`config.mk`:
```
export PLATFORM = ihp-sg13g2
export DESIGN_NAME = mem_port_arbiter
export DESIGN_NICKNAME = d
export VERILOG_FILES = /design/src/rtl/mem_port_arbiter.sv
export SDC_FILE = /design/constraint.sdc
export NUM_CORES = 1
export LEC_CHECK = 0
export BUFFER_PORTS_ARGS = -buffer_cell sg13g2_buf_4
export CAP_MARGIN = 15
export CORE_AREA = 18 18 457 460
export CTS_BUF_LIST = sg13g2_buf_4 sg13g2_buf_8 sg13g2_buf_16
export DETAILED_ROUTE_END_ITERATION = 8
export DIE_AREA = 0 0 475 478
export SLEW_MARGIN = 20
export SYNTH_ARGS = -nofsm -noshare
export SYNTH_HDL_FRONTEND = slang
export SYNTH_SLANG_ARGS = --single-unit
```
`constraint.sdc`:
```
create_clock -name clk -period 6.9 [get_ports clk]
set_input_delay 1.035 -clock clk [delete_from_list [all_inputs] [get_ports clk]]
set_output_delay 1.035 -clock clk [all_outputs]
set_load 0.05 [all_outputs]
```
`src/rtl/mem_port_arbiter.sv`:
```
// mem_port_arbiter: shares one physical-memory port between the I-cache (read-only)
// and the D-cache (read/write). One requester at a time. Ties alternate, with D
// winning the first tie after reset. Address and write data are latched at grant
// time and held for the whole transaction.
module mem_port_arbiter #(
  parameter int ADDR_WIDTH = 32,
  parameter int LINE_WIDTH = 256
) (
  input  logic                  clk,
  input  logic                  rst,
  input  logic                  i_read,
  input  logic [ADDR_WIDTH-1:0] i_addr,
  output logic [LINE_WIDTH-1:0] i_rdata,
  output logic                  i_resp,
  input  logic                  d_read,
  input  logic                  d_write,
  input  logic [ADDR_WIDTH-1:0] d_addr,
  input  logic [LINE_WIDTH-1:0] d_wdata,
  output logic [LINE_WIDTH-1:0] d_rdata,
  output logic                  d_resp,
  output logic                  pmem_read,
  output logic                  pmem_write,
  output logic [ADDR_WIDTH-1:0] pmem_address,
  output logic [LINE_WIDTH-1:0] pmem_wdata,
  input  logic [LINE_WIDTH-1:0] pmem_rdata,
  input  logic                  pmem_resp,
  output logic                  busy
);

  // state      | meaning
  // IDLE       | no transaction; requests are sampled and a grant is made
  // SERVE_I    | line read for the I-side in flight
  // SERVE_D_RD | line read for the D-side in flight
  // SERVE_D_WR | line write-back for the D-side in flight
  typedef enum logic [1:0] {IDLE, SERVE_I, SERVE_D_RD, SERVE_D_WR} state_t;

  // Byte offset within a line; addresses are forced to line alignment.
  localparam int OFS = $clog2(LINE_WIDTH / 8);
  localparam logic [ADDR_WIDTH-1:0] ADDR_MASK = {ADDR_WIDTH{1'b1}} << OFS;

  state_t                state;
  logic                  last_grant_d;  // 0: I was granted last, 1: D was granted last
  logic [ADDR_WIDTH-1:0] addr_q;
  logic [LINE_WIDTH-1:0] wdata_q;
  logic                  d_req;
  logic                  grant_d;

  // Arbitration: D wins if it is the only requester, or on a tie when I went last.
  always_comb begin
    d_req   = d_read | d_write;
    grant_d = d_req & (~i_read | ~last_grant_d);
  end

  // Transaction state, round-robin pointer, and address/data latches.
  always_ff @(posedge clk or posedge rst) begin
    if (rst) begin
      state        <= IDLE;
      last_grant_d <= 1'b0;
      addr_q       <= '0;
      wdata_q      <= '0;
    end else begin
      case (state)
        IDLE: begin
          if (grant_d) begin
            // A write wins over a read if both are ever raised together.
            state        <= d_write ? SERVE_D_WR : SERVE_D_RD;
            last_grant_d <= 1'b1;
            addr_q       <= d_addr & ADDR_MASK;
            if (d_write) begin
              wdata_q <= d_wdata;
            end
          end else if (i_read) begin
            state        <= SERVE_I;
            last_grant_d <= 1'b0;
            addr_q       <= i_addr & ADDR_MASK;
          end
        end
        default: begin
          if (pmem_resp) begin
            state <= IDLE;
          end
        end
      endcase
    end
  end

  // Command and status are decoded from the state register. Responses are
  // steered to the owning side only. Read data is a plain passthrough.
  always_comb begin
    pmem_read    = (state == SERVE_I) || (state == SERVE_D_RD);
    pmem_write   = (state == SERVE_D_WR);
    busy         = (state != IDLE);
    i_resp       = (state == SERVE_I) && pmem_resp;
    d_resp       = ((state == SERVE_D_RD) || (state == SERVE_D_WR)) && pmem_resp;
    pmem_address = addr_q;
    pmem_wdata   = wdata_q;
    i_rdata      = pmem_rdata;
    d_rdata      = pmem_rdata;
  end

endmodule
```
`ihp-sg13g2_excerpts/config.mk`:
```
# From ihp-sg13g2/config.mk (excerpt)
# A value set with ?= is a default, which the design's own settings replace.
export DONT_USE_CELLS += \
sg13g2_lgcp_1 \
sg13g2_sighold \
sg13g2_slgcp_1 \
sg13g2_dfrbp_2
export IO_PLACER_V ?= Metal2
export IO_PLACER_H ?= Metal3
export CORE_MARGIN ?= 17.5
export PLACE_DENSITY ?= 0.65
export MIN_ROUTING_LAYER    ?= Metal2
export MAX_ROUTING_LAYER    ?= Metal5
```
`ihp-sg13g2_excerpts/tech.lef`:
```
# From ihp-sg13g2/lef/sg13g2_tech.lef (excerpt)
LAYER Metal1
  TYPE ROUTING ;
  DIRECTION HORIZONTAL ;
  PITCH 0.42 ;
  WIDTH 0.16 ;
END Metal1
LAYER Metal2
  TYPE ROUTING ;
  DIRECTION VERTICAL ;
  PITCH 0.48 ;
  WIDTH 0.20 ;
END Metal2
LAYER Metal3
  TYPE ROUTING ;
  DIRECTION HORIZONTAL ;
  PITCH 0.42 ;
  WIDTH 0.20 ;
END Metal3
LAYER Metal4
  TYPE ROUTING ;
  DIRECTION VERTICAL ;
  PITCH 0.48 ;
  WIDTH 0.20 ;
END Metal4
LAYER Metal5
  TYPE ROUTING ;
  DIRECTION HORIZONTAL ;
  PITCH 0.42 ;
  WIDTH 0.20 ;
END Metal5
# From ihp-sg13g2/lef/sg13g2_stdcell.lef (excerpt)
SITE CoreSite
  CLASS CORE ;
  SIZE 0.48 BY 3.78 ;
END CoreSite
```
`ihp-sg13g2_excerpts/setRC.tcl`:
```
# From ihp-sg13g2/setRC.tcl (excerpt)
# kohm/um and pF/um, for estimates until the routed wires are extracted.
set_layer_rc -layer Metal2 -resistance 2.53519E-03 -capacitance 1.69121E-04
set_layer_rc -layer Metal3 -resistance 1.54329E-03 -capacitance 1.82832E-04
set_layer_rc -layer Metal4 -resistance 6.31424E-04 -capacitance 1.66454E-04
set_layer_rc -layer Metal5 -resistance 6.84051E-04 -capacitance 8.57431E-05
set_wire_rc -signal -resistance 2.07259E-03 -capacitance 1.73072E-04
set_wire_rc -clock -resistance 2.48603E-03 -capacitance 1.44812E-04
```
`ihp-sg13g2_excerpts/cells.lib`:
```
/* Excerpt of the cell library that the flow read, with its values unchanged. Cells: for some kinds
   of gate, the type with the most instances after synthesis (run 1). It also covers part of the
   worst setup path after layout (run 1). Delay tables are given for some arcs of that path. Of an
   arc's conditions, only those that set its delay on the path are kept. Further tables are
   examples, with their first few index points only. Everything else is left out. */
/* ihp-sg13g2/lib/sg13g2_stdcell_typ_1p20V_25C.lib */
library (sg13g2_stdcell_typ_1p20V_25C) {
  delay_model : table_lookup;
  capacitive_load_unit (1,pf);
  leakage_power_unit : "1pW";
  time_unit : "1ns";
  voltage_unit : "1V";
  nom_temperature : 25;
  nom_voltage : 1.2;
  operating_conditions (sg13g2_stdcell_typ_1p20V_25C) {
    process : 1;
    temperature : 25;
    voltage : 1.2;
  }
  lu_table_template (TIMING_DELAY_7x7ds1) {
    variable_1 : input_net_transition;
    variable_2 : total_output_net_capacitance;
  }
  power_lut_template (passive_POWER_7x1ds1) {
    variable_1 : input_transition_time;
  }
  cell (sg13g2_buf_1) {
    area : 7.2576;
    cell_leakage_power : 110.317;
    pin (X) {
      direction : "output";
      function : "A";
      max_capacitance : 0.3;
    }
    pin (A) {
      direction : "input";
      capacitance : 0.00226339;
    }
  }
  cell (sg13g2_dfrbpq_1) {
    area : 48.9888;
    cell_leakage_power : 510.516;
    pin (Q) {
      direction : "output";
      function : "IQ";
      max_capacitance : 0.3;
    }
    pin (CLK) {
      direction : "input";
      capacitance : 0.00276968;
      internal_power () {
        rise_power (passive_POWER_7x1ds1) {
          index_1 ("0.0186, 0.0966");
          values ( \
            "0.0110468, 0.0106605" \
          );
        }
      }
    }
    pin (D) {
      direction : "input";
      capacitance : 0.00141962;
    }
    pin (RESET_B) {
      direction : "input";
      capacitance : 0.00508666;
    }
    ff (IQ,IQN) {
      clear : "RESET_B'";
      clocked_on : "CLK";
      next_state : "D";
    }
  }
  cell (sg13g2_inv_1) {
    area : 5.4432;
    cell_leakage_power : 63.0032;
    pin (Y) {
      direction : "output";
      function : "!(A)";
      max_capacitance : 0.3;
    }
    pin (A) {
      direction : "input";
      capacitance : 0.00286745;
    }
  }
  cell (sg13g2_mux2_1) {
    area : 18.144;
    cell_leakage_power : 246.339;
    pin (X) {
      direction : "output";
      function : "(!S*A0)+(S*A1)";
      max_capacitance : 0.3;
      timing () {
        related_pin : "S";
        timing_sense : negative_unate;
        timing_type : combinational;
        when : "(A0 * !A1)";
        cell_fall (TIMING_DELAY_7x7ds1) {
          index_1 ("0.0186, 0.0966, 0.174, 0.3294, 0.6408, 1.263, 2.5074");
          index_2 ("0.001, 0.0234, 0.039, 0.0648, 0.108, 0.18, 0.3");
          values ( \
            "0.138607, 0.204684, 0.240811, 0.299048, 0.395457, 0.555442, 0.821987", \
            "0.171992, 0.237997, 0.274246, 0.332492, 0.428918, 0.58914, 0.855724", \
            "0.193266, 0.259153, 0.295551, 0.353757, 0.450214, 0.610351, 0.876965", \
            "0.223782, 0.289763, 0.326061, 0.384371, 0.480781, 0.640974, 0.90745", \
            "0.268417, 0.334422, 0.370815, 0.429111, 0.525507, 0.685743, 0.952196", \
            "0.330238, 0.396961, 0.433315, 0.491585, 0.588106, 0.748273, 1.01484", \
            "0.412935, 0.481315, 0.517845, 0.576458, 0.672935, 0.833431, 1.0999" \
          );
        }
      }
    }
    pin (A0) {
      direction : "input";
      capacitance : 0.00278055;
    }
    pin (A1) {
      direction : "input";
      capacitance : 0.00288461;
    }
    pin (S) {
      direction : "input";
      capacitance : 0.00505031;
    }
  }
  cell (sg13g2_nand3_1) {
    area : 9.072;
    pin (Y) {
      direction : "output";
      function : "!(A*B*C)";
      max_capacitance : 0.3;
      timing () {
        related_pin : "B";
        timing_sense : negative_unate;
        timing_type : combinational;
        cell_rise (TIMING_DELAY_7x7ds1) {
          index_1 ("0.0186, 0.0966, 0.174, 0.3294, 0.6408, 1.263, 2.5074");
          index_2 ("0.001, 0.0234, 0.039, 0.0648, 0.108, 0.18, 0.3");
          values ( \
            "0.0295372, 0.0930953, 0.136422, 0.208544, 0.327595, 0.527243, 0.85908", \
            "0.057047, 0.136423, 0.18092, 0.252667, 0.372284, 0.571684, 0.903882", \
            "0.0721303, 0.171405, 0.220565, 0.294749, 0.414805, 0.614123, 0.946171", \
            "0.0919035, 0.226326, 0.287454, 0.373062, 0.500542, 0.702267, 1.03455", \
            "0.116275, 0.306293, 0.388494, 0.499949, 0.652717, 0.873069, 1.21365", \
            "0.142293, 0.409546, 0.527117, 0.676919, 0.880621, 1.15463, 1.53984", \
            "0.164137, 0.535143, 0.703779, 0.922972, 1.20536, 1.57533, 2.06682" \
          );
        }
      }
    }
    pin (A) {
      direction : "input";
      capacitance : 0.00287977;
    }
    pin (B) {
      direction : "input";
      capacitance : 0.00300949;
    }
    pin (C) {
      direction : "input";
      capacitance : 0.00297917;
    }
  }
}
```
# Use of the excerpt's cells after synthesis (run 1)
# synth_cell_usage
cell,count,area_um2
buf_1,517,3752.2
mux2_1,311,5642.8
dfrbpq_1,286,14010.8
inv_1,5,27.2
nand3_1,1,9.1
types not in the excerpt (14),50,1411.6
total,1170,24853.7

# Cell delays on the worst setup path of the routed design (run 1)
# Loads are pin plus wire capacitance. Wire resistance can move a delay away from a plain table lookup.
# layout_launch
path_kind,input -> register
port_arrival_ns,1.0350
# layout_path_arcs
cell,arc,edges,wire_delay_in_ns,input_slew_ns,fanout,output_load_pF,arc_delay_ns,t_out_ns
buf_4,A->X,rise->rise,0.0026,0.0052,3,0.0156,0.0755,1.1131
nand2_1,A->Y,rise->fall,0.0003,0.0316,2,0.0073,0.0611,1.1745
nand3_1,B->Y,fall->rise,0.0001,0.0556,7,0.0622,0.2207,1.3952
buf_1,A->X,rise->rise,0.0031,0.2659,5,0.0278,0.2017,1.6000
buf_1,A->X,rise->rise,0.0004,0.1204,8,0.0481,0.2243,1.8247
buf_1,A->X,rise->rise,0.0009,0.2005,8,0.0437,0.2324,2.0580
buf_1,A->X,rise->rise,0.0009,0.1836,8,0.0553,0.2610,2.3198
buf_1,A->X,rise->rise,0.0007,0.2297,8,0.0510,0.2586,2.5792
buf_1,A->X,rise->rise,0.0004,0.2125,8,0.0537,0.2627,2.8423
buf_1,A->X,rise->rise,0.0010,0.2236,8,0.0520,0.2604,3.1036
mux2_1,S->X,rise->fall,0.0009,0.2169,1,0.0051,0.2137,3.3182
# layout_capture
arrival_time_ns,3.3183
t_required_ns,7.0527
path_slack_ns,3.7345

==> report_table.html, run 1 <==
<table>
<tr><th>Metric</th><th>Value</th></tr>
<tr><th colspan="2">Status</th></tr>
<tr><td>Run status</td><td>completed</td></tr>
<tr><th colspan="2">Placement</th></tr>
<tr><td>Detailed-placement wirelength estimate</td><td>between 100000 and 150000 um</td></tr>
<tr><td>Number of port buffers</td><td>603</td></tr>
<tr><td>Global placer's final weighted congestion</td><td>0.613</td></tr>
<tr><th colspan="2">Final layout</th></tr>
<tr><td>Number of filler cells placed in the layout</td><td>13600</td></tr>
<tr><td>Net total in the final layout</td><td>1950</td></tr>
<tr><td>Antenna fix cells</td><td>0</td></tr>
<tr><td>Post-synthesis to final-layout area growth</td><td>27.0%</td></tr>
<tr><td>Utilization of the core after routing</td><td>0.164</td></tr>
<tr><td>Fraction of layout instances using a drive strength above 1</td><td>0.479</td></tr>
<tr><td>Area taken by flip-flops and latches</td><td>14000 um^2</td></tr>
<tr><td>Multi-input combinational cell area</td><td>5800 um^2</td></tr>
<tr><th colspan="2">Logic synthesis</th></tr>
<tr><td>Main combinational cell family by area after synthesis</td><td>multiplexers</td></tr>
<tr><td>Post-synthesis simple-gate area fraction</td><td>0.00299</td></tr>
<tr><td>Post-synthesis compound-gate area fraction</td><td>0.00277</td></tr>
<tr><td>Number of flip-flops and latches in the synthesized netlist</td><td>approximately 290</td></tr>
<tr><td>Post-synthesis instance area</td><td>24900 um^2</td></tr>
<tr><td>Post-synthesis sequential area ratio</td><td>0.564</td></tr>
<tr><td>XOR/XNOR share of the synthesized area</td><td>0.000584</td></tr>
<tr><td>Fraction of synthesized area in multiplexers</td><td>0.227</td></tr>
<tr><td>Number of different library cells in the post-synthesis netlist</td><td>19</td></tr>
<tr><td>Yosys synthesis warning count</td><td>1</td></tr>
<tr><td>Synthesized instance count</td><td>1170</td></tr>
<tr><td>Avg Inst Size Synth</td><td>21.2 um^2</td></tr>
<tr><th colspan="2">Floorplan</th></tr>
<tr><td>Core Footprint</td><td>192000 um^2</td></tr>
<tr><td>Well tap count</td><td>0</td></tr>
<tr><td>X dimension of the die</td><td>475 um</td></tr>
<tr><td>Starting utilization of the core area</td><td>0.129</td></tr>
<tr><td>Site Rows</td><td>116</td></tr>
<tr><td>Chip height</td><td>478 um</td></tr>
<tr><td>Die area</td><td>227000 um^2</td></tr>
<tr><td>Boundary pin count</td><td>1387</td></tr>
<tr><th colspan="2">Worst setup path</th></tr>
<tr><td>Critical Path Source Type</td><td>input pin</td></tr>
<tr><td>Crit path largest cell delay</td><td>260 ps</td></tr>
<tr><td>Worst path bufs/invs</td><td>8</td></tr>
<tr><td>Cell seen most often among critical-path stages</td><td>buf_1</td></tr>
<tr><td>Critical-path cell list</td><td>buf_4 &gt; nand2_1 &gt; nand3_1 &gt; buf_1 &gt; buf_1 &gt; buf_1 &gt; buf_1 &gt; buf_1 &gt; buf_1 &gt; buf_1 &gt; mux2_1</td></tr>
<tr><td>Data arrival time of the critical path</td><td>3320 ps</td></tr>
<tr><td>Critical setup path kind</td><td>in -&gt; reg</td></tr>
<tr><td>Top delay family on crit path</td><td>buffers and inverters</td></tr>
<tr><td>Critical Path Fanout Max</td><td>8</td></tr>
<tr><td>Worst path slowest cell</td><td>buf_1</td></tr>
<tr><td>Capturing element type of the critical path</td><td>register</td></tr>
<tr><td>Critical path required time</td><td>7050 ps</td></tr>
<tr><th colspan="2">Power</th></tr>
<tr><td>Total power of the final layout</td><td>approximately 0.0091 W</td></tr>
<tr><td>Maximum vdd drop</td><td>2.28 mV</td></tr>
<tr><td>Power density cells</td><td>289 nW/um^2</td></tr>
<tr><td>Static power due to leakage</td><td>10300 nW</td></tr>
<tr><th colspan="2">Timing</th></tr>
<tr><td>Setup TNS</td><td>0 ps</td></tr>
<tr><td>Tightest slew margin relative to the limit</td><td>0.794</td></tr>
<tr><td>Clk_skew</td><td>14.4 ps</td></tr>
<tr><td>Final clock period utilization by the worst path</td><td>0.459</td></tr>
<tr><td>Final critical-path required period</td><td>3170 ps</td></tr>
<tr><td>Pins over their fanout limit</td><td>0</td></tr>
<tr><td>Count of final setup violators</td><td>0</td></tr>
<tr><td>Transition time at the pin with the least slew margin</td><td>516 ps</td></tr>
<tr><td>Final Hold Viols</td><td>0</td></tr>
<tr><td>RSZ-0062 raised after global routing</td><td>no</td></tr>
<tr><td>Fmax achieved</td><td>about 320 MHz</td></tr>
<tr><td>Final Max Slew Viols</td><td>0</td></tr>
<tr><th colspan="2">GRT</th></tr>
<tr><td>Number of global-route vias before repair</td><td>approximately 10000</td></tr>
<tr><td>Antenna violations before repair</td><td>0</td></tr>
<tr><td>First-pass GRT wire length</td><td>approximately 150000 um</td></tr>
<tr><td>Total overflow reported by the global router</td><td>0</td></tr>
<tr><td>GR Util All Layers</td><td>0.0675</td></tr>
<tr><td>Pin count of the biggest net entering global routing</td><td>9</td></tr>
<tr><th colspan="2">CTS</th></tr>
<tr><td>Resized Gates After CTS</td><td>0</td></tr>
<tr><td>Number of clock sinks</td><td>~290</td></tr>
<tr><td>Clock-pin slew on the worst setup and hold paths</td><td>20 ps</td></tr>
<tr><td>Cts bufs inserted</td><td>45</td></tr>
<tr><td>Setup Buffers After CTS</td><td>0</td></tr>
<tr><td>Root Buffer Master</td><td>buf_16</td></tr>
<tr><td>Clock latency at the later pin of the worst-skew pair</td><td>280 ps</td></tr>
<tr><td>CTS tree</td><td>done</td></tr>
<tr><td>Max Root-Sink Buffers</td><td>3</td></tr>
<tr><td>Htree depth</td><td>3</td></tr>
<tr><td>Number of hold-repair buffers added at the cts stage</td><td>0</td></tr>
<tr><th colspan="2">Routing</th></tr>
<tr><td>Via-per-instance ratio</td><td>6.68</td></tr>
<tr><td>Total number of vias</td><td>9159</td></tr>
<tr><td>Post-detailed-route DRC marker count</td><td>0</td></tr>
<tr><td>Total Routed Length</td><td>125000 um</td></tr>
<tr><td>Number of antenna-violating nets in the routed design</td><td>0</td></tr>
<tr><td>Number of detailed-routing iterations run before antenna repair</td><td>5</td></tr>
<tr><td>Post-detailed-route wirelength per cell</td><td>about 91 um</td></tr>
<tr><td>Iteration-0 DRC Markers</td><td>614</td></tr>
<tr><th colspan="2">Hold path</th></tr>
<tr><td>Hold crit path type</td><td>reg -&gt; reg</td></tr>
<tr><th colspan="2">Job</th></tr>
<tr><td>Maxcap violations</td><td>0</td></tr>
</table>
-- power by group --
part / switching, W / total (W) / internal (W)
Clock: 0.000541 / 0.00158 / 0.00103
Sequential: 0.000334 / 0.00373 / 0.00340
Combinational: 0.00228 / 0.00379 / 0.00151
Total: 0.00316 / 0.00911 / 0.00594
-- state kept, by name, summed over array words and instances (netlist names) --
signal and flops:
last_grant_d 1, pmem_wdata 256, state 2, pmem_address 27
-- kinds of logic after synthesis --
family          after synthesis
compound gates                6
xor+xnor                      1
buf+inv                     557
flops                       286
mux                         311
other cells                   1
simple gates                  8
-- cell usage after synthesis (all sizes together) --
| cell | n | share of area |
|---|---|---|
| nor2b | 1 | 0.00037 |
| buf | 552 | 0.20 |
| a21oi | 2 | 0.0012 |
| and2 | 2 | 0.00073 |
| dfrbpq | 286 | 0.56 |
| o21ai | 3 | 0.0011 |
| a21o | 1 | 0.00051 |
| nor2 | 2 | 0.00088 |
| inv | 5 | 0.0011 |
| nand2 | 1 | 0.00029 |
| nand3 | 1 | 0.00037 |
| nor3 | 1 | 0.00037 |
| tielo | 1 | 0.00029 |
| xor2 | 1 | 0.00058 |
| mux2 | 311 | 0.23 |
-- cell type report --
class                   instances  share of cell area
clock buffers                  49              0.0704
inverters                       5            0.000863
clock inverters                 1            0.000230
multi-input cells             326               0.184
repair buffers                699               0.299
flip-flops and latches        286               0.444
tie cells                       5             0.00115
-- stage by stage --
stage / cells / hold WS [ps] / worst slack, ps / area (um^2)
global route: 1371 / 325 / 3570 / 31600
floorplan: 1174 / 321 / 831 / 24900
global placement: 1321 / 311 / 3380 / 29300
detailed placement: 1321 / 312 / 3380 / 29300
CTS: 1371 / 320 / 3730 / 31600
finish: 1371 / 315 / 3730 / 31600
-- path summary, 6_finish.rpt --
| path | from | end | slack [ps] | depth (start not counted) |
|---|---|---|---|---|
| min | pmem_wdata[173]$_DFFE_PP0P_ | pmem_wdata[173]$_DFFE_PP0P_ | 320 | 1 |
| max in group asynchronous | rst | pmem_wdata[250]$_DFFE_PP0P_ | 4320 | 7 |
| max reg2reg | state[1]$_DFFE_PP0P_ | pmem_wdata[195]$_DFFE_PP0P_ | 4310 | 10 |
| max | i_read | pmem_wdata[195]$_DFFE_PP0P_ | 3730 | 11 |
| min reg2reg | pmem_wdata[173]$_DFFE_PP0P_ | pmem_wdata[173]$_DFFE_PP0P_ | 320 | 1 |
| min in group asynchronous | rst | pmem_wdata[132]$_DFFE_PP0P_ | 1220 | 2 |
-- layout by cell type (no fill, tap or decap) --
cell type	netlist	layout
nand3_1	1	1
a21oi_2	2	2
and2_1	2	2
nor2b_1	1	1
nor2_2	2	2
nor3_1	1	1
dfrbpq_1	286	286
mux2_1	311	311
tielo	1	5
inv_2	0	1
o21ai_1	3	3
inv_1	5	5
buf_4	3	603
nand2_1	1	1
xor2_1	1	1
a21o_1	1	1
buf_16	23	49
buf_1	517	96
-- metal layers --
layer / wire length, um / track usage
Metal5: 4890 / 0.00964
Metal4: 6530 / 0.0194
Metal3: 60500 / 0.118
Metal2: 53000 / 0.124
-- worst reg2reg max path: stages (launching register included) --
cell and delay, ps:
dfrbpq_1 240, nor2_2 80, nand3_1 440, buf_1 230, buf_1 200, buf_1 200
buf_1 220, buf_1 220, buf_1 230, buf_1 230, mux2_1 180
Power figures use the tool's default switching activity.
==> run 2: changes to the inputs <==
==> constraint.sdc (replaced) <==
create_clock -name clk -period 3.3 [get_ports clk]
set_input_delay 0.495 -clock clk [delete_from_list [all_inputs] [get_ports clk]]
set_output_delay 0.495 -clock clk [all_outputs]
set_load 0.05 [all_outputs]
==> run 2 against run 1 <==
Compared with the run above:
- combinational power increased by 110%
- flip-flop and latch count unchanged
- routed wire length increased by 0.52%
- via count decreased by 0.21%
- register-to-register slack got worse by 2700 ps
- worst setup slack got worse by 2100 ps
- critical path depth decreased by 4
- sequential power increased by 110%
- clock power increased by 110%
- global-route usage about the same
- clock skew about the same
- critical path type unchanged
- critical endpoint is now pmem_wdata[210]$_DFFE_PP0P_
- largest cell class unchanged
- largest power group unchanged
- highest routed layer unchanged
==> report_table.html, run 2 (synthesized netlist as in run 1, its figures left out) <==
<table>
<tr><th>Metric</th><th>Value</th></tr>
<tr><th colspan="2">Status</th></tr>
<tr><td>Run status</td><td>completed</td></tr>
<tr><th colspan="2">Timing</th></tr>
<tr><td>Count of final setup violators</td><td>0 (unchanged)</td></tr>
<tr><td>Final Hold Viols</td><td>0 (unchanged)</td></tr>
<tr><td>Worst hold slack</td><td>316 ps (+1.21 ps)</td></tr>
<tr><td>Pins over their fanout limit</td><td>0 (unchanged)</td></tr>
<tr><td>Final Max Slew Viols</td><td>0 (unchanged)</td></tr>
<tr><td>Setup TNS</td><td>0 ps (unchanged)</td></tr>
<tr><td>Clk_skew</td><td>14.8 ps (+0.427 ps)</td></tr>
<tr><td>RSZ-0062 raised after global routing</td><td>no</td></tr>
<tr><td>Crit path setup slack, layout</td><td>1640 ps (-2090 ps)</td></tr>
<tr><td>Tightest slew margin relative to the limit</td><td>0.818 (+0.0234)</td></tr>
<tr><td>Transition time at the pin with the least slew margin</td><td>457 ps (-58.7 ps)</td></tr>
<tr><td>Final critical-path required period</td><td>roughly 1700 ps</td></tr>
<tr><td>Fmax achieved</td><td>602 MHz</td></tr>
<tr><td>Final clock period utilization by the worst path</td><td>0.503</td></tr>
<tr><th colspan="2">GRT</th></tr>
<tr><td>Number of global-route vias before repair</td><td>10100 (-1.6%)</td></tr>
<tr><td>First-pass GRT wire length</td><td>148000 um (about the same)</td></tr>
<tr><td>GR Util All Layers</td><td>0.0678 (+0.000241)</td></tr>
<tr><td>Total overflow reported by the global router</td><td>0 (unchanged)</td></tr>
<tr><td>Pin count of the biggest net entering global routing</td><td>9 (unchanged)</td></tr>
<tr><td>Antenna violations before repair</td><td>1 (+1)</td></tr>
<tr><th colspan="2">Final layout</th></tr>
<tr><td>Number of filler cells placed in the layout</td><td>13600 (+0.32%)</td></tr>
<tr><td>Largest register FFs</td><td>256 (unchanged)</td></tr>
<tr><td>Net total in the final layout</td><td>1959 (+0.46%)</td></tr>
<tr><td>Post-synthesis to final-layout area growth</td><td>27.4%</td></tr>
<tr><td>Antenna fix cells</td><td>0 (unchanged)</td></tr>
<tr><td>Fraction of layout instances using a drive strength above 1</td><td>0.483 (+0.00412)</td></tr>
<tr><td>Highest-count cells in the layout ignoring fill and taps</td><td>buf_4 (606), mux2_1 (311), dfrbpq_1 (286), buf_1 (96), buf_16 (49)</td></tr>
<tr><td>Post-route insts no fill</td><td>1380 (+0.66%)</td></tr>
<tr><td>Multi-input combinational cell area</td><td>5800 um^2 (unchanged)</td></tr>
<tr><td>Area taken by flip-flops and latches</td><td>14000 um^2 (unchanged)</td></tr>
<tr><td>Most common library cell in the layout ignoring fill and taps</td><td>buf_4</td></tr>
<tr><th colspan="2">CTS</th></tr>
<tr><td>Clock-pin slew on the worst setup and hold paths</td><td>20 ps (about the same)</td></tr>
<tr><td>Number of hold-repair buffers added at the cts stage</td><td>0 (unchanged)</td></tr>
<tr><td>Cts bufs inserted</td><td>45 (unchanged)</td></tr>
<tr><td>Clock latency at the later pin of the worst-skew pair</td><td>280 ps (about the same)</td></tr>
<tr><td>Resized Gates After CTS</td><td>0 (unchanged)</td></tr>
<tr><td>Max Root-Sink Buffers</td><td>3 (unchanged)</td></tr>
<tr><td>Root Buffer Master</td><td>buf_16</td></tr>
<tr><td>CTS tree</td><td>done</td></tr>
<tr><td>Setup Buffers After CTS</td><td>0 (unchanged)</td></tr>
<tr><td>Htree depth</td><td>3 (unchanged)</td></tr>
<tr><td>Number of clock sinks</td><td>286 (unchanged)</td></tr>
<tr><th colspan="2">Power</th></tr>
<tr><td>Maximum vdd drop</td><td>5.91 mV (+160%)</td></tr>
<tr><td>Total power of the final layout</td><td>0.0191 W (+110%)</td></tr>
<tr><td>Power density cells</td><td>602 nW/um^2 (+110%)</td></tr>
<tr><td>Static power due to leakage</td><td>10300 nW (-0.13%)</td></tr>
<tr><th colspan="2">Worst setup path</th></tr>
<tr><td>Crit path largest cell delay</td><td>390 ps (+130 ps)</td></tr>
<tr><td>Capturing element type of the critical path</td><td>register</td></tr>
<tr><td>Top delay family on crit path</td><td>buffers and inverters</td></tr>
<tr><td>Reg2reg path depth</td><td>6 (-4)</td></tr>
<tr><td>Crit. Startpoint</td><td>i_read</td></tr>
<tr><td>Beginning of the worst register-to-register path</td><td>state[1]$_DFFE_PP0P_</td></tr>
<tr><td>Crit path depth</td><td>7 (-4)</td></tr>
<tr><td>Critical-path cell list</td><td>buf_4 &gt; nand2_1 &gt; nand3_1 &gt; buf_4 &gt; buf_1 &gt; buf_1 &gt; mux2_1</td></tr>
<tr><td>Critical Path Source Type</td><td>input pin</td></tr>
<tr><td>Worst path bufs/invs</td><td>4 (-4)</td></tr>
<tr><td>Worst path slowest cell</td><td>nand3_1</td></tr>
<tr><td>Data arrival time of the critical path</td><td>1810 ps (-1510 ps)</td></tr>
<tr><td>Critical path required time</td><td>3450 ps (-3600 ps)</td></tr>
<tr><td>Critical Path Fanout Max</td><td>8 (unchanged)</td></tr>
<tr><td>Critical setup path kind</td><td>in -&gt; reg</td></tr>
<tr><th colspan="2">Routing</th></tr>
<tr><td>Number of detailed-routing iterations run before antenna repair</td><td>5 (unchanged)</td></tr>
<tr><td>Number of antenna-violating nets in the routed design</td><td>0 (unchanged)</td></tr>
<tr><td>Iteration-0 DRC Markers</td><td>607 (-1.1%)</td></tr>
<tr><td>Total number of vias</td><td>9140 (-0.21%)</td></tr>
<tr><td>Post-detailed-route DRC marker count</td><td>0 (unchanged)</td></tr>
<tr><td>Total Routed Length</td><td>126000 um (+0.52%)</td></tr>
<tr><td>Post-detailed-route wirelength per cell</td><td>91.0 um (-0.13%)</td></tr>
<tr><td>Via-per-instance ratio</td><td>6.62 (-0.86%)</td></tr>
<tr><th colspan="2">Floorplan</th></tr>
<tr><td>X dimension of the die</td><td>475 um (unchanged)</td></tr>
<tr><td>Die area</td><td>227000 um^2 (unchanged)</td></tr>
<tr><td>Boundary pin count</td><td>1387 (unchanged)</td></tr>
<tr><td>Well tap count</td><td>0 (unchanged)</td></tr>
<tr><td>Site Rows</td><td>116 (unchanged)</td></tr>
<tr><td>Core Footprint</td><td>192000 um^2 (unchanged)</td></tr>
<tr><td>Starting utilization of the core area</td><td>0.129 (unchanged)</td></tr>
<tr><td>Chip height</td><td>478 um (unchanged)</td></tr>
<tr><th colspan="2">Hold path</th></tr>
<tr><td>Worst hold path depth</td><td>1 (unchanged)</td></tr>
<tr><td>Hold Startpoint</td><td>pmem_wdata[31]$_DFFE_PP0P_</td></tr>
<tr><td>Hold crit path type</td><td>reg -&gt; reg</td></tr>
<tr><th colspan="2">Job</th></tr>
<tr><td>Maxcap violations</td><td>0 (unchanged)</td></tr>
<tr><th colspan="2">Placement</th></tr>
<tr><td>Placed instance count</td><td>1330 (+0.68%)</td></tr>
<tr><td>Detailed-placement wirelength estimate</td><td>111000 um (+0.24%)</td></tr>
<tr><td>Number of port buffers</td><td>603 (unchanged)</td></tr>
<tr><td>Worst slack at placement</td><td>1120 ps (-2270 ps)</td></tr>
<tr><td>Global placer's final weighted congestion</td><td>0.614 (+0.24%)</td></tr>
</table>
==> run 2: cell types whose count changed in the layout (fill, tap and decap cells not counted), sizes merged <==
cell	change
buf	+9
==> run 2: layer usage <==
metal / up-vias / wire [um] / GRT usage
Metal2: 4462 / 53100 / 0.125
Metal5: - / 5580 / 0.0108
Metal1: 4010 / - / -
Metal3: 470 / 59400 / 0.115
Metal4: 198 / 7510 / 0.0216
==> run 2: power by group <==
group	internal (W)	switching, W
clock network	0.00216	0.00112
registers	0.00711	0.000697
logic	0.00317	0.00481
total	0.0124	0.00662
==> run 2: final timing paths <==
check                                                    to  slack (ps)
worst max-delay path            pmem_wdata[210]$_DFFE_PP0P_        1640
min in group asynchronous        pmem_wdata[95]$_DFFE_PP0P_         690
max in group asynchronous       pmem_wdata[250]$_DFFE_PP0P_        1830
worst max register to register  pmem_wdata[210]$_DFFE_PP0P_        1650
worst min register to register   pmem_wdata[31]$_DFFE_PP0P_         320
worst min-delay path             pmem_wdata[31]$_DFFE_PP0P_         320
==> run 2: cell type report <==
type                            instances  share of cell area
Clock inverter                          1            0.000229
Sequential cell                       286               0.443
Tie cell                                5             0.00115
Timing Repair Buffer                  708               0.302
Inverter                                5            0.000917
Clock buffer                           49              0.0702
Multi-Input combinational cell        326               0.183
==> run 2: stage by stage <==
step,instance area [um^2],utilization
after detailed placement,29400,0.153
after floorplan,24900,-
final,31700,0.165
after global routing,31700,0.165
after CTS,31700,0.165
after global placement,29400,0.153
==> run 3: changes to the inputs <==
--- a/config.mk
+++ b/config.mk
@@ -7,10 +7,10 @@
 export LEC_CHECK = 0
 export BUFFER_PORTS_ARGS = -buffer_cell sg13g2_buf_4
 export CAP_MARGIN = 15
-export CORE_AREA = 18 18 457 460
+export CORE_AREA = 18 18 454 457
 export CTS_BUF_LIST = sg13g2_buf_4 sg13g2_buf_8 sg13g2_buf_16
 export DETAILED_ROUTE_END_ITERATION = 8
-export DIE_AREA = 0 0 475 478
+export DIE_AREA = 0 0 472 475
 export SLEW_MARGIN = 20
 export SYNTH_ARGS = -nofsm -noshare
 export SYNTH_HDL_FRONTEND = slang
==> constraint.sdc (replaced) <==
create_clock -name clk -period 1.4 [get_ports clk]
set_input_delay 0.21 -clock clk [delete_from_list [all_inputs] [get_ports clk]]
set_output_delay 0.21 -clock clk [all_outputs]
set_load 0.05 [all_outputs]
==> run 3 against run 2 <==
Compared with the run above:
- worst hold slack lost 200 ps
- clock power grew 130%
- utilization grew 0.42 points
- highest routed layer unchanged
==> report_table.html, run 3 (synthesized netlist as in run 1, its figures left out) <==
<table>
<tr><th>Metric</th><th>Value</th></tr>
<tr><th colspan="2">Final layout</th></tr>
<tr><td>Antenna fix cells</td><td>0 (unchanged)</td></tr>
<tr><td>Most common library cell in the layout ignoring fill and taps</td><td>buf_4</td></tr>
<tr><td>Highest-count cells in the layout ignoring fill and taps</td><td>buf_4 (608), mux2_1 (311), dfrbpq_1 (286), buf_1 (61), buf_16 (49)</td></tr>
<tr><td>Fraction of layout instances using a drive strength above 1</td><td>0.510 (+0.0264)</td></tr>
<tr><td>Post-synthesis to final-layout area growth</td><td>28.5%</td></tr>
<tr><td>Largest register FFs</td><td>256 (unchanged)</td></tr>
<tr><td>Utilization of the core after routing</td><td>0.169 (+0.00423)</td></tr>
<tr><td>Net total in the final layout</td><td>1962 (+0.15%)</td></tr>
<tr><th colspan="2">Power</th></tr>
<tr><td>Power density cells</td><td>1410 nW/um^2 (+130%)</td></tr>
<tr><td>Total power of the final layout</td><td>0.0449 W (+140%)</td></tr>
<tr><td>Static power due to leakage</td><td>10100 nW (-1.9%)</td></tr>
<tr><td>Maximum vdd drop</td><td>18.5 mV (+210%)</td></tr>
<tr><th colspan="2">Floorplan</th></tr>
<tr><td>Well tap count</td><td>0 (unchanged)</td></tr>
<tr><td>X dimension of the die</td><td>472 um (-0.63%)</td></tr>
<tr><td>Die area</td><td>224000 um^2 (-1.3%)</td></tr>
<tr><td>Chip height</td><td>475 um (-0.63%)</td></tr>
<tr><td>Site Rows</td><td>115 (-0.86%)</td></tr>
<tr><td>Core Footprint</td><td>189000 um^2 (-1.6%)</td></tr>
<tr><td>Starting utilization of the core area</td><td>0.131 (+0.00213)</td></tr>
<tr><td>Boundary pin count</td><td>1387 (unchanged)</td></tr>
<tr><th colspan="2">CTS</th></tr>
<tr><td>Htree depth</td><td>3 (unchanged)</td></tr>
<tr><td>Resized Gates After CTS</td><td>0 (unchanged)</td></tr>
<tr><td>Clock latency at the later pin of the worst-skew pair</td><td>280 ps (about the same)</td></tr>
<tr><td>CTS tree</td><td>done</td></tr>
<tr><td>Clock-pin slew on the worst setup and hold paths</td><td>30 ps (about the same)</td></tr>
<tr><td>Cts bufs inserted</td><td>45 (unchanged)</td></tr>
<tr><td>Number of hold-repair buffers added at the cts stage</td><td>0 (unchanged)</td></tr>
<tr><td>Setup Buffers After CTS</td><td>0 (unchanged)</td></tr>
<tr><td>Root Buffer Master</td><td>buf_16</td></tr>
<tr><td>Number of clock sinks</td><td>286 (unchanged)</td></tr>
<tr><td>Max Root-Sink Buffers</td><td>3 (unchanged)</td></tr>
<tr><th colspan="2">Worst setup path</th></tr>
<tr><td>Critical path required time</td><td>1550 ps (-1900 ps)</td></tr>
<tr><td>Critical-path cell list</td><td>nor2_2 &gt; nand3_1 &gt; buf_8 &gt; buf_4 &gt; buf_1 &gt; mux2_1</td></tr>
<tr><td>Data arrival time of the critical path</td><td>1400 ps (-410 ps)</td></tr>
<tr><td>Capturing element type of the critical path</td><td>register</td></tr>
<tr><td>Critical Path Fanout Max</td><td>8 (unchanged)</td></tr>
<tr><td>Worst path slowest cell</td><td>dfrbpq_1</td></tr>
<tr><td>Critical setup path kind</td><td>reg -&gt; reg</td></tr>
<tr><td>Critical Path Source Type</td><td>register</td></tr>
<tr><td>Worst path bufs/invs</td><td>3 (-1)</td></tr>
<tr><td>Reg2reg path depth</td><td>6 (unchanged)</td></tr>
<tr><td>Crit path largest cell delay</td><td>220 ps (-170 ps)</td></tr>
<tr><td>Top delay family on crit path</td><td>buffers and inverters</td></tr>
<tr><td>Crit path depth</td><td>6 (-1)</td></tr>
<tr><th colspan="2">Placement</th></tr>
<tr><td>Number of port buffers</td><td>603 (unchanged)</td></tr>
<tr><td>Detailed-placement wirelength estimate</td><td>112000 um (+0.72%)</td></tr>
<tr><td>Global placer's final weighted congestion</td><td>0.628 (+2.3%)</td></tr>
<tr><td>Worst slack at placement</td><td>91.4 ps (-1030 ps)</td></tr>
<tr><th colspan="2">Routing</th></tr>
<tr><td>Number of antenna-violating nets in the routed design</td><td>0 (unchanged)</td></tr>
<tr><td>Iteration-0 DRC Markers</td><td>392 (-35%)</td></tr>
<tr><td>Post-detailed-route wirelength per cell</td><td>90.6 um (-0.43%)</td></tr>
<tr><td>Number of detailed-routing iterations run before antenna repair</td><td>5 (unchanged)</td></tr>
<tr><td>Via-per-instance ratio</td><td>6.53 (-1.4%)</td></tr>
<tr><td>Post-detailed-route DRC marker count</td><td>0 (unchanged)</td></tr>
<tr><td>Total number of vias</td><td>9031 (-1.2%)</td></tr>
<tr><td>Total Routed Length</td><td>125000 um (-0.21%)</td></tr>
<tr><th colspan="2">Hold path</th></tr>
<tr><td>Worst hold path depth</td><td>2 (+1)</td></tr>
<tr><td>Hold crit path type</td><td>in -&gt; reg</td></tr>
<tr><th colspan="2">Timing</th></tr>
<tr><td>Clk_skew</td><td>8.03 ps (-6.75 ps)</td></tr>
<tr><td>Final clock period utilization by the worst path</td><td>0.891</td></tr>
<tr><td>Fmax achieved</td><td>around 800 MHz</td></tr>
<tr><td>Pins over their fanout limit</td><td>0 (unchanged)</td></tr>
<tr><td>Crit path setup slack, layout</td><td>152 ps (-1490 ps)</td></tr>
<tr><td>RSZ-0062 raised after global routing</td><td>no</td></tr>
<tr><td>Final Max Slew Viols</td><td>0 (unchanged)</td></tr>
<tr><td>Worst hold slack</td><td>113 ps (-203 ps)</td></tr>
<tr><td>Tightest slew margin relative to the limit</td><td>0.899 (+0.0807)</td></tr>
<tr><td>Setup TNS</td><td>0 ps (unchanged)</td></tr>
<tr><td>Final Hold Viols</td><td>0 (unchanged)</td></tr>
<tr><td>Transition time at the pin with the least slew margin</td><td>254 ps (-202 ps)</td></tr>
<tr><td>Count of final setup violators</td><td>0 (unchanged)</td></tr>
<tr><td>Final critical-path required period</td><td>between 1000 and 1500 ps</td></tr>
<tr><th colspan="2">GRT</th></tr>
<tr><td>GR Util All Layers</td><td>0.0690 (+0.00121)</td></tr>
<tr><td>Total overflow reported by the global router</td><td>0 (unchanged)</td></tr>
<tr><td>First-pass GRT wire length</td><td>149000 um (+0.76%)</td></tr>
<tr><td>Antenna violations before repair</td><td>0 (-1)</td></tr>
<tr><td>Pin count of the biggest net entering global routing</td><td>9 (unchanged)</td></tr>
<tr><td>Number of global-route vias before repair</td><td>10200 (+1.2%)</td></tr>
<tr><th colspan="2">Job</th></tr>
<tr><td>Maxcap violations</td><td>0 (unchanged)</td></tr>
<tr><th colspan="2">Status</th></tr>
<tr><td>Run status</td><td>completed</td></tr>
</table>
[run 3: path summary, 6_finish.rpt]
path                                                to  slack, ps                   startpoint
setup / recovery           pmem_wdata[124]$_DFFE_PP0P_        150         state[1]$_DFFE_PP0P_
hold / removal                    state[0]$_DFFE_PP0P_        110                    pmem_resp
setup reg to reg           pmem_wdata[124]$_DFFE_PP0P_        150         state[1]$_DFFE_PP0P_
hold reg to reg            pmem_wdata[212]$_DFFE_PP0P_        320  pmem_wdata[212]$_DFFE_PP0P_
max in group asynchronous  pmem_wdata[153]$_DFFE_PP0P_        570                          rst
min in group asynchronous   pmem_wdata[69]$_DFFE_PP0P_        310                          rst
[run 3: routing by layer]
| layer | global-route usage | wire length (um) | vias to the layer above |
|---|---|---|---|
| Metal1 | - | - | 4010 |
| Metal2 | 0.125 | 52300 | 4358 |
| Metal3 | 0.123 | 61200 | 486 |
| Metal4 | 0.0173 | 6380 | 177 |
| Metal5 | 0.0110 | 5480 | - |
[run 3: layout make-up]
cell class                      instances  area [um^2]
Timing Repair Buffer                  711         9820
Sequential cell                       286        14000
Inverter                                5         39.9
Tie cell                                5         36.3
Multi-Input combinational cell        326         5800
Fill cell                           13300       157000
Clock buffer                           49         2220
Clock inverter                          1         7.26
[run 3: power breakdown]
group,switching (W),internal [W]
Clock,0.00257,0.00509
Combinational,0.0111,0.00766
Sequential,0.00172,0.0168
[run 3: metrics by stage]
stage	std cells	instance area (um^2)
floorplan	1174	24900
global placement	1332	29700
detailed placement	1333	29700
CTS	1383	31900
global route	1383	31900
finish	1383	31900
[run 3: worst reg2reg max path: stages (launching register included)]
cell	delay [ps]
dfrbpq_1	220
nor2_2	70
nand3_1	200
buf_8	150
buf_4	100
buf_1	200
mux2_1	180
